$ cat src/rtl/mem_port_arbiter_pkg.sv
// Shared constants for the unified-memory port arbiter: owner codes,
// default bus widths and the starvation counter width.
package mem_port_arbiter_pkg;

   localparam int AW_DEF = 10;
   localparam int DW_DEF = 32;
   localparam int WAIT_W = 4;

   typedef enum logic [1:0] {
      OWN_NONE = 2'd0,
      OWN_IF   = 2'd1,
      OWN_DM   = 2'd2,
      OWN_DBG  = 2'd3
   } owner_e;

endpackage

$ cat src/rtl/mem_port_arbiter_starve_counter.sv
// Per-port denied-cycle counter. Saturates at MAX_WAIT, which marks the port
// as starved so the arbiter promotes it above the base priority order.
module starve_counter
   import mem_port_arbiter_pkg::*;
#(
   parameter int MAX_WAIT = 4
) (
   input  logic              Clk,
   input  logic              Reset,
   input  logic              i_req,
   input  logic              i_gnt,
   output logic [WAIT_W-1:0] o_count,
   output logic              o_starved
);

   localparam logic [WAIT_W-1:0] LP_MAX = WAIT_W'(MAX_WAIT);

   logic [WAIT_W-1:0] r_count;

   always_ff @(posedge Clk) begin
      if (Reset) begin
         r_count <= '0;
      end else if (i_req && !i_gnt) begin
         if (r_count != LP_MAX) r_count <= r_count + 1'b1;
      end else begin
         r_count <= '0;
      end
   end

   assign o_count   = r_count;
   assign o_starved = (r_count == LP_MAX);

endmodule

$ cat src/rtl/mem_port_arbiter.sv
// Arbitrates IF / DM / DBG onto one single-port memory with 1-cycle read
// latency, returns read data with a per-port registered valid, drives CPU stall.
module mem_port_arbiter
   import mem_port_arbiter_pkg::*;
#(
   parameter int AW       = AW_DEF,
   parameter int DW       = DW_DEF,
   parameter int MAX_WAIT = 4
) (
   input  logic          Clk,
   input  logic          Reset,
   input  logic          if_req,
   input  logic [AW-1:0] if_addr,
   output logic          if_gnt,
   output logic          if_rvalid,
   input  logic          dm_req,
   input  logic          dm_we,
   input  logic [AW-1:0] dm_addr,
   input  logic [DW-1:0] dm_wdata,
   output logic          dm_gnt,
   output logic          dm_rvalid,
   input  logic          dbg_req,
   input  logic          dbg_we,
   input  logic [AW-1:0] dbg_addr,
   input  logic [DW-1:0] dbg_wdata,
   output logic          dbg_gnt,
   output logic          dbg_rvalid,
   output logic [DW-1:0] rdata,
   output logic          mem_en,
   output logic          mem_we,
   output logic [AW-1:0] mem_addr,
   output logic [DW-1:0] mem_wdata,
   input  logic [DW-1:0] mem_rdata,
   output logic [1:0]    owner,
   output logic          cpu_stall
);

   logic [WAIT_W-1:0] w_if_wait, w_dm_wait;
   logic              w_if_starved, w_dm_starved;
   owner_e            w_own;
   logic              r_if_rvalid, r_dm_rvalid, r_dbg_rvalid;

   starve_counter #(.MAX_WAIT(MAX_WAIT)) u_if_cnt (
      .Clk      (Clk),
      .Reset    (Reset),
      .i_req    (if_req),
      .i_gnt    (if_gnt),
      .o_count  (w_if_wait),
      .o_starved(w_if_starved)
   );

   starve_counter #(.MAX_WAIT(MAX_WAIT)) u_dm_cnt (
      .Clk      (Clk),
      .Reset    (Reset),
      .i_req    (dm_req),
      .i_gnt    (dm_gnt),
      .o_count  (w_dm_wait),
      .o_starved(w_dm_starved)
   );

   // Starved ports jump ahead of DBG; otherwise DBG > DM > IF.
   always_comb begin
      w_own = OWN_NONE;
      if (!Reset) begin
         if (if_req && w_if_starved)      w_own = OWN_IF;
         else if (dm_req && w_dm_starved) w_own = OWN_DM;
         else if (dbg_req)                w_own = OWN_DBG;
         else if (dm_req)                 w_own = OWN_DM;
         else if (if_req)                 w_own = OWN_IF;
      end
   end

   assign if_gnt  = (w_own == OWN_IF);
   assign dm_gnt  = (w_own == OWN_DM);
   assign dbg_gnt = (w_own == OWN_DBG);
   assign owner   = w_own;
   assign mem_en  = (w_own != OWN_NONE);

   always_comb begin
      mem_we    = 1'b0;
      mem_addr  = '0;
      mem_wdata = '0;
      case (w_own)
         OWN_IF:  mem_addr = if_addr;
         OWN_DM: begin
            mem_we    = dm_we;
            mem_addr  = dm_addr;
            mem_wdata = dm_wdata;
         end
         OWN_DBG: begin
            mem_we    = dbg_we;
            mem_addr  = dbg_addr;
            mem_wdata = dbg_wdata;
         end
         default: ;
      endcase
   end

   assign cpu_stall = !Reset && ((if_req && !if_gnt) || (dm_req && !dm_gnt));

   always_ff @(posedge Clk) begin
      if (Reset) begin
         r_if_rvalid  <= 1'b0;
         r_dm_rvalid  <= 1'b0;
         r_dbg_rvalid <= 1'b0;
      end else begin
         r_if_rvalid  <= if_gnt;
         r_dm_rvalid  <= dm_gnt && !dm_we;
         r_dbg_rvalid <= dbg_gnt && !dbg_we;
      end
   end

   // Masking with Reset drops a read whose return lands in the first reset cycle.
   assign if_rvalid  = r_if_rvalid  && !Reset;
   assign dm_rvalid  = r_dm_rvalid  && !Reset;
   assign dbg_rvalid = r_dbg_rvalid && !Reset;
   assign rdata      = mem_rdata;

   a_wait_bounded : assert property (@(posedge Clk) disable iff (Reset)
      (w_if_wait <= WAIT_W'(MAX_WAIT)) && (w_dm_wait <= WAIT_W'(MAX_WAIT)));

endmodule

$ cat config.mk
export PLATFORM = ihp-sg13g2
export DESIGN_NAME = mem_port_arbiter
export DESIGN_NICKNAME = d
export VERILOG_FILES = /design/src/rtl/mem_port_arbiter_pkg.sv /design/src/rtl/mem_port_arbiter_starve_counter.sv /design/src/rtl/mem_port_arbiter.sv
export SDC_FILE = /design/constraint.sdc
export NUM_CORES = 1
export LEC_CHECK = 0
export CAP_MARGIN = 30
export CORE_MARGIN = 20
export CORE_UTILIZATION = 50
export CTS_BUF_LIST = sg13g2_buf_8 sg13g2_buf_16
export CTS_CLUSTER_DIAMETER = 80
export DETAILED_ROUTE_END_ITERATION = 12
export DONT_BUFFER_PORTS = 1
export PLACE_DENSITY_LB_ADDON = 0.25
export REMOVE_ABC_BUFFERS = 1
export SLEW_MARGIN = 0
export SYNTH_ARGS = -nofsm -noshare
export SYNTH_HDL_FRONTEND = slang
export SYNTH_SLANG_ARGS = --single-unit
$ cat constraint.sdc
create_clock -name Clk -period 2.38 [get_ports Clk]
set_input_delay 0 -clock Clk [delete_from_list [all_inputs] [get_ports Clk]]
set_output_delay 0 -clock Clk [all_outputs]
set_load 0.1 [all_outputs]
==> impl_metrics.py, run 1 <==
metrics = {
    "status": {
        "status": "complete, no violations",
    },
    "yosys": {
        "yosys_warnings": 1,
        "synthFlopType": "dfrbpq_1",
        "synth.lib_cells_used.distinct": 25,
        "synth.yosys.seq_area_share_pct": 22.3,
        "synthCells": 206,
        "postSynthRegisterBits": 11,
        "synthesis.area_mm2": 0.00242,
        "avgSynthCellArea_um2": 11.7,
    },
    "timing": {
        "finClkSkew_ns": 0.00129,
        "rsz_0062_raised_after_global_routing": "false",
        "finalCriticalPeriod_ns": 1.75,
        "timing.max_slew.rel_slack_pct": 65.0,
        "post-route-period-util_pct": 73.6,
        "worst_hold_slack_ns": 0.000395,
        "fanout_violations": 0,
        "max_freq_mhz": 571,
        "worst_tran_pin_value_ns": 0.876,
        "timing.final.max_slew_violations": 0,
        "finalSetupViolations": 0,
        "final.setup.tns_ns": 0,
        "finalHoldViolations": 0,
    },
    "critical_path": {
        "critical_path_arrival_ns": 1.75,
        "slowest_stage": "nor4_1",
        "cp_num_cells": 9,
        "worstPathBufferInverterCount": 4,
        "rr_endpoint": "r_dm_rvalid",
        "ff2ff_setup_slack_ns": 1.20,
        "worst_setup_path_end_kind": "primary output",
        "crit_path_start_kind": "flip-flop",
        "critical_path_class": "reg2out",
        "r2r-start": "u_dm_cnt.o_count[0]",
        "critPathCapture": "mem_addr[4]",
        "worstPathMaxFanout": 8,
        "reg2regPathDepth": 5,
        "cp.required_ns": 2.38,
        "worst_path_dominant_cell_family": "buffers and inverters",
        "cp_cell_sequence": "or2_1 > nor3_1 > nor4_1 > buf_2 > buf_2 > buf_1 > a22oi_1 > nand2_1 > buf_2",
        "critical_path.most_common_cell": "buf_2",
        "critical_path.startpoint": "u_dm_cnt.o_count[0]",
        "slowest_delay_ns": 0.33,
    },
    "die": {
        "io_pins": 218,
        "die_h_um": 110,
        "core_area_mm2": 0.00444,
        "core.rowCount": 17,
        "design.die.area_mm2": 0.0120,
        "effective_utilization_at_floorplan_pct": 54.5,
        "well_taps": 0,
        "floorplan.die.width_um": 110,
    },
    "drt": {
        "detail_route.wirelength_um": 9500,
        "vias_per_cell": 6.91,
        "drt_iter0_markers": 109,
        "metal4_length_um": 360,
        "drt_first_pass_iters": 4,
        "ant_nets": 0,
        "route.vias.total": 1540,
        "routedWlPerCell_um": 42.6,
        "drc_viols": 0,
        "metal3_wire_length_um": 4130,
        "drt-metal2-wl_um": 4900,
    },
    "placed_design": {
        "globalplace.congestion": 0.722,
        "place_area_mm2": 0.00235,
        "dpl.hpwl_um": 8360,
        "port-buffer-count": 0,
    },
    "clock_network": {
        "clk-insertion-delay-late_ns": 0.13,
        "postCtsSetupRepairBufs": 0,
        "clock-root-buffer": "buf_8",
        "cts_max_level": 1,
        "cts_tree": "built",
        "cts.clk_slew.worst_paths_ns": 0.03,
        "clock_tree.buffer_depth": 2,
        "cts-buffers-inserted": 3,
        "clkSinkCount": 11,
    },
    "global_routing": {
        "grt.overflow.total": 0,
        "antenna_found_initial": 0,
        "grt_pass1_vias": 1434,
        "grt_first_pass_wirelength_um": 12900,
        "groute.usage.overall_pct": 10.4,
        "largest_net_degree_at_the_start_of_global_routing": 11,
    },
    "power": {
        "power.ir.vdd_worst_uv": 2230,
        "p_leak_nw": 132,
        "power-per-cell-area_mw_per_mm2": 270,
    },
    "min_path": {
        "hold_class": "in2out",
    },
    "layout": {
        "layout_common_cells": "43 x a22oi_1, 38 x inv_1, 18 x nand2_1, 18 x buf_2, 18 x buf_1",
        "drive_gt1_share_pct": 17.0,
        "antenna_cells_inserted": 0,
        "final_nets": 357,
        "leading_cell_type_in_the_layout_fill_and_taps_excluded": "a22oi_1",
        "areaGrowthSynthToFinish_pct": 2.18,
        "postLayoutCellArea_mm2": 0.00247,
    },
    "flow_run": {
        "cap_violations": 0,
    },
}
[cell families (layout without fill, tap and decap cells)]
group | after synthesis | in the layout | share of synthesized area [%]
compound gates | 48 | 48 | 21.2
xor+xnor | 6 | 6 | 3.60
buf+inv | 81 | 88 | 31.3
flops | 11 | 11 | 22.3
other cells | 1 | 11 | 0.300
simple gates | 59 | 59 | 21.3
[power by group]
| group | switching, mW | internal (mW) |
|---|---|---|
| clock | 0.0478 | 0.0941 |
| sequential | 0.00215 | 0.255 |
| combinational | 0.226 | 0.0436 |
[metrics by stage]
step	std cells	setup slack, ns	total power [mW]	util, %
after floorplan	172	-1.73	0.486	-
after global placement	216	0.916	0.522	52.8
after detailed placement	216	0.761	0.525	52.8
after CTS	223	0.610	0.671	55.6
after global routing	223	0.430	0.689	55.6
final	223	0.629	0.668	55.6
[Yosys cell counts, types with 3 or more instances]
cell type	count	share of area, %
a21oi_1	4	1.5
nor2_1	10	3.0
buf_8	4	3.9
nor3_1	6	2.3
nand2_2	7	3.2
inv_1	37	8.3
xor2_1	4	2.4
nor2b_1	5	1.9
nand2b_1	3	1.1
buf_16	4	7.5
nand2_1	18	5.4
buf_1	32	9.6
a22oi_1	43	19
nand3_1	4	1.5
dfrbpq_1	11	22
[what timing repair did]
item	CTS	global route
resized for setup	0	0
hold buffers	3	0
setup endpoints to repair	0	0
endpoints found under the hold margin	3	0
[final cells by class]
cell class / instances / area [um^2]
Timing Repair Buffer: 47 / 459
Multi-Input combinational cell: 113 / 1120
Clock buffer: 3 / 70.8
Sequential cell: 11 / 539
Tie cell: 11 / 79.8
Clock inverter: 1 / 5.44
Inverter: 37 / 201
Fill cell: 275 / 1970
[layer usage]
layer	part of all wire, %	GRT usage, %	vias up
Metal5	1.1	0.361	-
Metal4	3.8	0.395	12
Metal3	43	16.4	98
Metal2	52	25.4	752
Metal1	-	-	678
[sequential cells by signal, summed over array words and instances (netlist names)]
signal,cells
u_dm_cnt.o_count,4
u_if_cnt.o_count,4
r_dbg_rvalid,1
r_dm_rvalid,1
r_if_rvalid,1
[how the worst min path moves through the flow]
stage | slack [ns] | start | end | depth (start not counted)
after floorplan | 0 | mem_rdata[0] | rdata[0] | 0
after global placement | 0.0006 | mem_rdata[8] | rdata[8] | 0
after detailed placement | 0.0006 | mem_rdata[8] | rdata[8] | 0
after CTS | 0.0006 | mem_rdata[8] | rdata[8] | 0
after global routing | 0.002 | mem_rdata[8] | rdata[8] | 0
final | 0.0004 | mem_rdata[8] | rdata[8] | 0
No activity file was read; power rests on OpenSTA's default activity.
==> run 2: changes to the inputs <==
- ABC_AREA: default -> 1
- clock period: 2.38 -> 1.5 ns (I/O delays scaled with it)
==> run 2 against run 1 <==
Against the previous run:
- clock power increased by 56%
- via count increased by 7.8%
- final cell count increased by 42%
- critical endpoint is now mem_wdata[14]
==> impl_metrics.py, run 2 <==
metrics = {
    "clock_network": {
        "cts_max_level": 1,
        "clkSinkCount": 11,
        "clock_tree.buffer_depth": 2,
        "clock-root-buffer": "buf_8",
        "cts.clk_slew.worst_paths_ns": 0.03,
        "postCtsSetupRepairBufs": 0,
        "clk-insertion-delay-late_ns": 0.12,
        "cts_tree": "built",
        "cts-buffers-inserted": 3,
    },
    "global_routing": {
        "grt.overflow.total": 0,
        "largest_net_degree_at_the_start_of_global_routing": 9,
        "grt_pass1_vias": 1847,
        "groute.usage.overall_pct": 9.45,
        "grt_first_pass_wirelength_um": 12800,
        "antenna_found_initial": 0,
    },
    "power": {
        "power-per-cell-area_mw_per_mm2": 357,
        "power.ir.vdd_worst_uv": 3490,
        "p_leak_nw": 141,
    },
    "critical_path": {
        "worst_setup_path_end_kind": "primary output",
        "critical_path.startpoint": "u_dm_cnt.o_count[0]",
        "ff2ff_setup_slack_ns": 0.29,
        "cp.required_ns": 1.50,
        "reg2regPathDepth": 8,
        "worstPathMaxFanout": 8,
        "crit_path_start_kind": "flip-flop",
        "critical_path_class": "reg2out",
        "r2r-start": "u_if_cnt.o_count[0]",
        "critPathCapture": "mem_wdata[14]",
        "rr_endpoint": "u_dm_cnt.o_count[1]",
        "critical_path_arrival_ns": 1.36,
    },
    "die": {
        "core_area_mm2": 0.00538,
        "effective_utilization_at_floorplan_pct": 52.4,
        "io_pins": 218,
        "floorplan.die.width_um": 115,
        "design.die.area_mm2": 0.0132,
        "core.rowCount": 19,
        "die_h_um": 115,
        "well_taps": 0,
    },
    "yosys": {
        "synth_top_cells_by_count": "51 x inv_1, 35 x o21ai_1, 33 x buf_1, 32 x nand2_1, 23 x nand2_2",
        "synth.yosys.seq_area_share_pct": 19.1,
        "yosys_warnings": 1,
        "postSynthRegisterBits": 11,
        "synth_most_common_cell": "inv_1",
        "synthesis.area_mm2": 0.00282,
        "avgSynthCellArea_um2": 10.3,
        "post-synth-top-area-fraction_pct": 19.1,
        "synthDominantAreaCellType": "dfrbpq_1",
        "synth.lib_cells_used.distinct": 21,
        "synth_area_leaders": "dfrbpq_1 19%, o21ai_1 11%, inv_1 9.8%",
        "synthCells": 273,
        "synthFlopType": "dfrbpq_1",
    },
    "placed_design": {
        "placement.setup.worst_slack_ns": 0.253,
        "port-buffer-count": 0,
        "dpl.hpwl_um": 8610,
        "globalplace.congestion": 0.668,
    },
    "drt": {
        "drc_viols": 0,
        "drt_iter0_markers": 82,
        "drt_first_pass_iters": 4,
        "detail_route.wirelength_um": 9560,
        "routedWlPerCell_um": 30.2,
        "vias_per_cell": 5.24,
        "ant_nets": 0,
        "route.vias.total": 1660,
    },
    "layout": {
        "antenna_cells_inserted": 0,
        "final_core_util_pct": 71.9,
        "layout_common_cells": "52 x inv_1, 49 x buf_8, 35 x o21ai_1",
        "final_nets": 451,
        "leading_cell_type_in_the_layout_fill_and_taps_excluded": "inv_1",
        "areaGrowthSynthToFinish_pct": 37.2,
        "drive_gt1_share_pct": 35.0,
    },
    "timing": {
        "worst_tran_pin_value_ns": 0.433,
        "post-route-period-util_pct": 90.6,
        "finalWorstSetupSlack_ns": 0.141,
        "fanout_violations": 0,
        "timing.max_slew.rel_slack_pct": 82.7,
        "rsz_0062_raised_after_global_routing": "false",
        "finalSetupViolations": 0,
        "finalCriticalPeriod_ns": 1.36,
        "finalHoldViolations": 0,
        "finClkSkew_ns": 0.000888,
        "max_freq_mhz": 736,
        "worst_hold_slack_ns": 0.000881,
        "timing.final.max_slew_violations": 0,
    },
    "flow_run": {
        "cap_violations": 0,
    },
    "status": {
        "status": "complete, no violations",
    },
    "min_path": {
        "hold_class": "in2out",
    },
}
[run 2: cell types whose count changed in the layout (fill, tap and decap cells not counted), moves of 6 or more]
cell     change
buf_8       +46
a22oi_1     -43
o21ai_1     +34
nand2_2     +16
inv_1       +14
nand2_1     +14
nor2_2      +13
buf_2       -11
nor2b_2      +9
nand3_1      +8
buf_4        -6
[run 2: worst min path at each step]
| stage | to | cells after the start | from |
|---|---|---|---|
| floorplan | rdata[0] | 0 | mem_rdata[0] |
| global placement | rdata[30] | 0 | mem_rdata[30] |
| detailed placement | rdata[30] | 0 | mem_rdata[30] |
| CTS | rdata[30] | 0 | mem_rdata[30] |
| global route | rdata[30] | 0 | mem_rdata[30] |
| finish | rdata[30] | 0 | mem_rdata[30] |
[run 2: cell families (layout without fill, tap and decap cells)]
kind of cell,after synthesis,count (layout),share of synthesized area (%)
AND/OR/NAND/NOR,122,122,40.8
flip-flops,11,11,19.1
buffers and inverters,99,133,26.4
other,1,11,0.257
XOR/XNOR,3,3,1.54
AO/OA/AOI/OAI,37,37,11.9
[run 2: metal layers]
metal   routed length, um  up-vias  global-route usage (%)
Metal4                 59       24                       0
Metal2               4380      724                    18.5
Metal5                386        -                    1.57
Metal3               4740       38                    17.5
Metal1                  -      874                       -
[run 2: power breakdown]
part | switching (mW) | internal, mW | total [mW]
Sequential | 0.00343 | 0.408 | 0.411
Combinational | 0.501 | 0.246 | 0.748
Clock | 0.0721 | 0.149 | 0.221
[run 2: repair_timing]
item,4_1_cts,5_1_grt
gates resized for setup,0,2
hold buffers,2,0
endpoints found under the hold margin,2,0
endpoints found under the setup margin,0,10
[run 2: stage by stage]
step,power [mW],cells,instance area [um^2],setup TNS (ns)
finish,1.38,317,3870,0
global route,1.42,317,3870,0
CTS,1.39,317,3860,0
detailed placement,1.16,311,3760,0
global placement,1.15,311,3760,0
floorplan,0.895,239,2460,-19.06
[run 2: final cells by class]
class	instances	area [um^2]
inverters	55	310
clock buffers	3	70.8
repair buffers	74	1330
clock inverters	1	5.44
flip-flops and latches	11	539
fillers	252	1510
multi-input cells	162	1530
tie cells	11	79.8
[run 2: worst max-delay path, cell delays in order (launching register included)]
cell,delay [ns]
dfrbpq_1,0.20
nor2_2,0.09
nand2_1,0.08
nand2_1,0.06
nor2b_2,0.15
nand2_2,0.14
buf_4,0.13
buf_2,0.10
o21ai_1,0.13
buf_8,0.14
==> run 3: changes to the inputs <==
- ABC_AREA: 1 -> default
==> run 3 against run 2 <==
Against the previous run:
- fmax down 4.7%
- hold slack hardly changed
- largest cell class is now buffers
- setup slack lost 0.067 ns
- sequential power hardly changed
- critical endpoint is now mem_addr[9]
==> impl_metrics.py, run 3 (synthesized netlist as in run 1, its figures left out) <==
metrics = {
    "layout": {
        "postLayoutCellArea_mm2": 0.00337,
        "final_nets": 385,
        "drive_gt1_share_pct": 28.7,
        "n_fill_cell": 204,
        "antenna_cells_inserted": 0,
        "final_core_util_pct": 75.9,
        "areaGrowthSynthToFinish_pct": 39.3,
        "leading_cell_type_in_the_layout_fill_and_taps_excluded": "buf_8",
        "layout_common_cells": "48 x buf_8, 43 x a22oi_1, 38 x inv_1",
    },
    "min_path": {
        "hold_class": "in2out",
    },
    "drt": {
        "drt_iter0_markers": 210,
        "vias_per_cell": 6.78,
        "ant_nets": 0,
        "routedWlPerCell_um": 45.6,
        "drt_first_pass_iters": 4,
        "route.vias.total": 1702,
        "drc_viols": 0,
        "detail_route.wirelength_um": 11400,
    },
    "die": {
        "core_area_mm2": 0.00444,
        "die_h_um": 110,
        "floorplan.die.width_um": 110,
        "core.rowCount": 17,
        "design.die.area_mm2": 0.0120,
        "io_pins": 218,
        "well_taps": 0,
        "effective_utilization_at_floorplan_pct": 54.5,
    },
    "clock_network": {
        "cts.clk_slew.worst_paths_ns": 0.03,
        "clock-root-buffer": "buf_8",
        "cts-buffers-inserted": 3,
        "clk-insertion-delay-late_ns": 0.13,
        "cts_max_level": 1,
        "clkSinkCount": 11,
        "clock_tree.buffer_depth": 2,
        "cts_tree": "built",
    },
    "timing": {
        "finalSetupViolations": 0,
        "timing.max_slew.rel_slack_pct": 82.7,
        "worst_tran_pin_value_ns": 0.433,
        "finalWorstSetupSlack_ns": 0.0735,
        "finalHoldViolations": 0,
        "post-route-period-util_pct": 95.1,
        "max_freq_mhz": 701,
        "timing.final.max_slew_violations": 0,
        "fanout_violations": 0,
        "finalCriticalPeriod_ns": 1.43,
        "finClkSkew_ns": 0.00119,
        "final.setup.tns_ns": 0,
        "worst_hold_slack_ns": 0.000410,
    },
    "flow_run": {
        "cap_violations": 0,
    },
    "critical_path": {
        "cp.required_ns": 1.50,
        "critical_path_arrival_ns": 1.43,
        "crit_path_start_kind": "flip-flop",
        "worst_setup_path_end_kind": "primary output",
        "critical_path_class": "reg2out",
        "worstPathMaxFanout": 8,
    },
    "placed_design": {
        "globalplace.congestion": 0.701,
        "place_area_mm2": 0.00319,
        "port-buffer-count": 0,
        "dpl.hpwl_um": 9820,
        "placement.setup.worst_slack_ns": 0.119,
    },
    "global_routing": {
        "groute.usage.overall_pct": 12.2,
        "grt.overflow.total": 0,
        "grt_first_pass_wirelength_um": 14900,
        "largest_net_degree_at_the_start_of_global_routing": 11,
        "grt_pass1_vias": 1539,
        "antenna_found_initial": 0,
    },
    "power": {
        "power.ir.vdd_worst_uv": 7170,
        "p_leak_nw": 105,
        "power-per-cell-area_mw_per_mm2": 357,
    },
    "status": {
        "status": "complete, no violations",
    },
}
run 3: metal layers:
| layer | up-vias | routed length, um | track usage, % |
|---|---|---|---|
| Metal1 | 740 | - | - |
| Metal2 | 826 | 5990 | 32.6 |
| Metal3 | 128 | 4520 | 17.6 |
| Metal4 | 8 | 837 | 0.671 |
| Metal5 | - | 99 | 0 |
run 3: path summary, 6_finish.rpt:
check	startpoint	endpoint	slack, ns	cells past startpoint
worst min register to register	u_dm_cnt.o_count[0]	u_dm_cnt.o_count[0]	0.34	1
worst max-delay path	u_dm_cnt.o_count[0]	mem_addr[9]	0.07	8
worst max register to register	u_dm_cnt.o_count[0]	r_dm_rvalid	0.28	6
worst min-delay path	mem_rdata[8]	rdata[8]	0.0004	0
run 3: cell type report:
class / instances / area (um^2) / share of cell area [%]
inverters: 37 / 201 / 5.98
flip-flops and latches: 11 / 539 / 16.0
tie cells: 11 / 79.8 / 2.37
multi-input cells: 113 / 1150 / 34.0
repair buffers: 75 / 1330 / 39.4
clock inverters: 1 / 5.44 / 0.162
clock buffers: 3 / 70.8 / 2.10
run 3: worst max-delay path: stages (launching register included):
cell and delay [ns]:
dfrbpq_1 0.22, or2_1 0.14, o21ai_1 0.13, and4_2 0.24, buf_2 0.14, buf_2 0.16, nand2_1 0.09, nand2_1 0.07
buf_8 0.11
run 3: per-stage QoR:
step	cells	total power, mW
after global routing	251	1.23
after floorplan	172	0.772
after detailed placement	242	0.970
after CTS	249	1.20
final	251	1.20
after global placement	242	0.961
run 3: power by group:
part	internal, mW	switching, mW
registers	0.404	0.00403
clock network	0.149	0.0734
logic	0.184	0.388
total	0.737	0.465
run 3: what timing repair did:
item | in CTS | in global routing
setup endpoints to repair | 16 | 38
setup buffers | 0 | 2
pin swaps | 0 | 2
hold endpoints to repair | 3 | 0
resized for setup | 3 | 7
hold buffers | 3 | 0
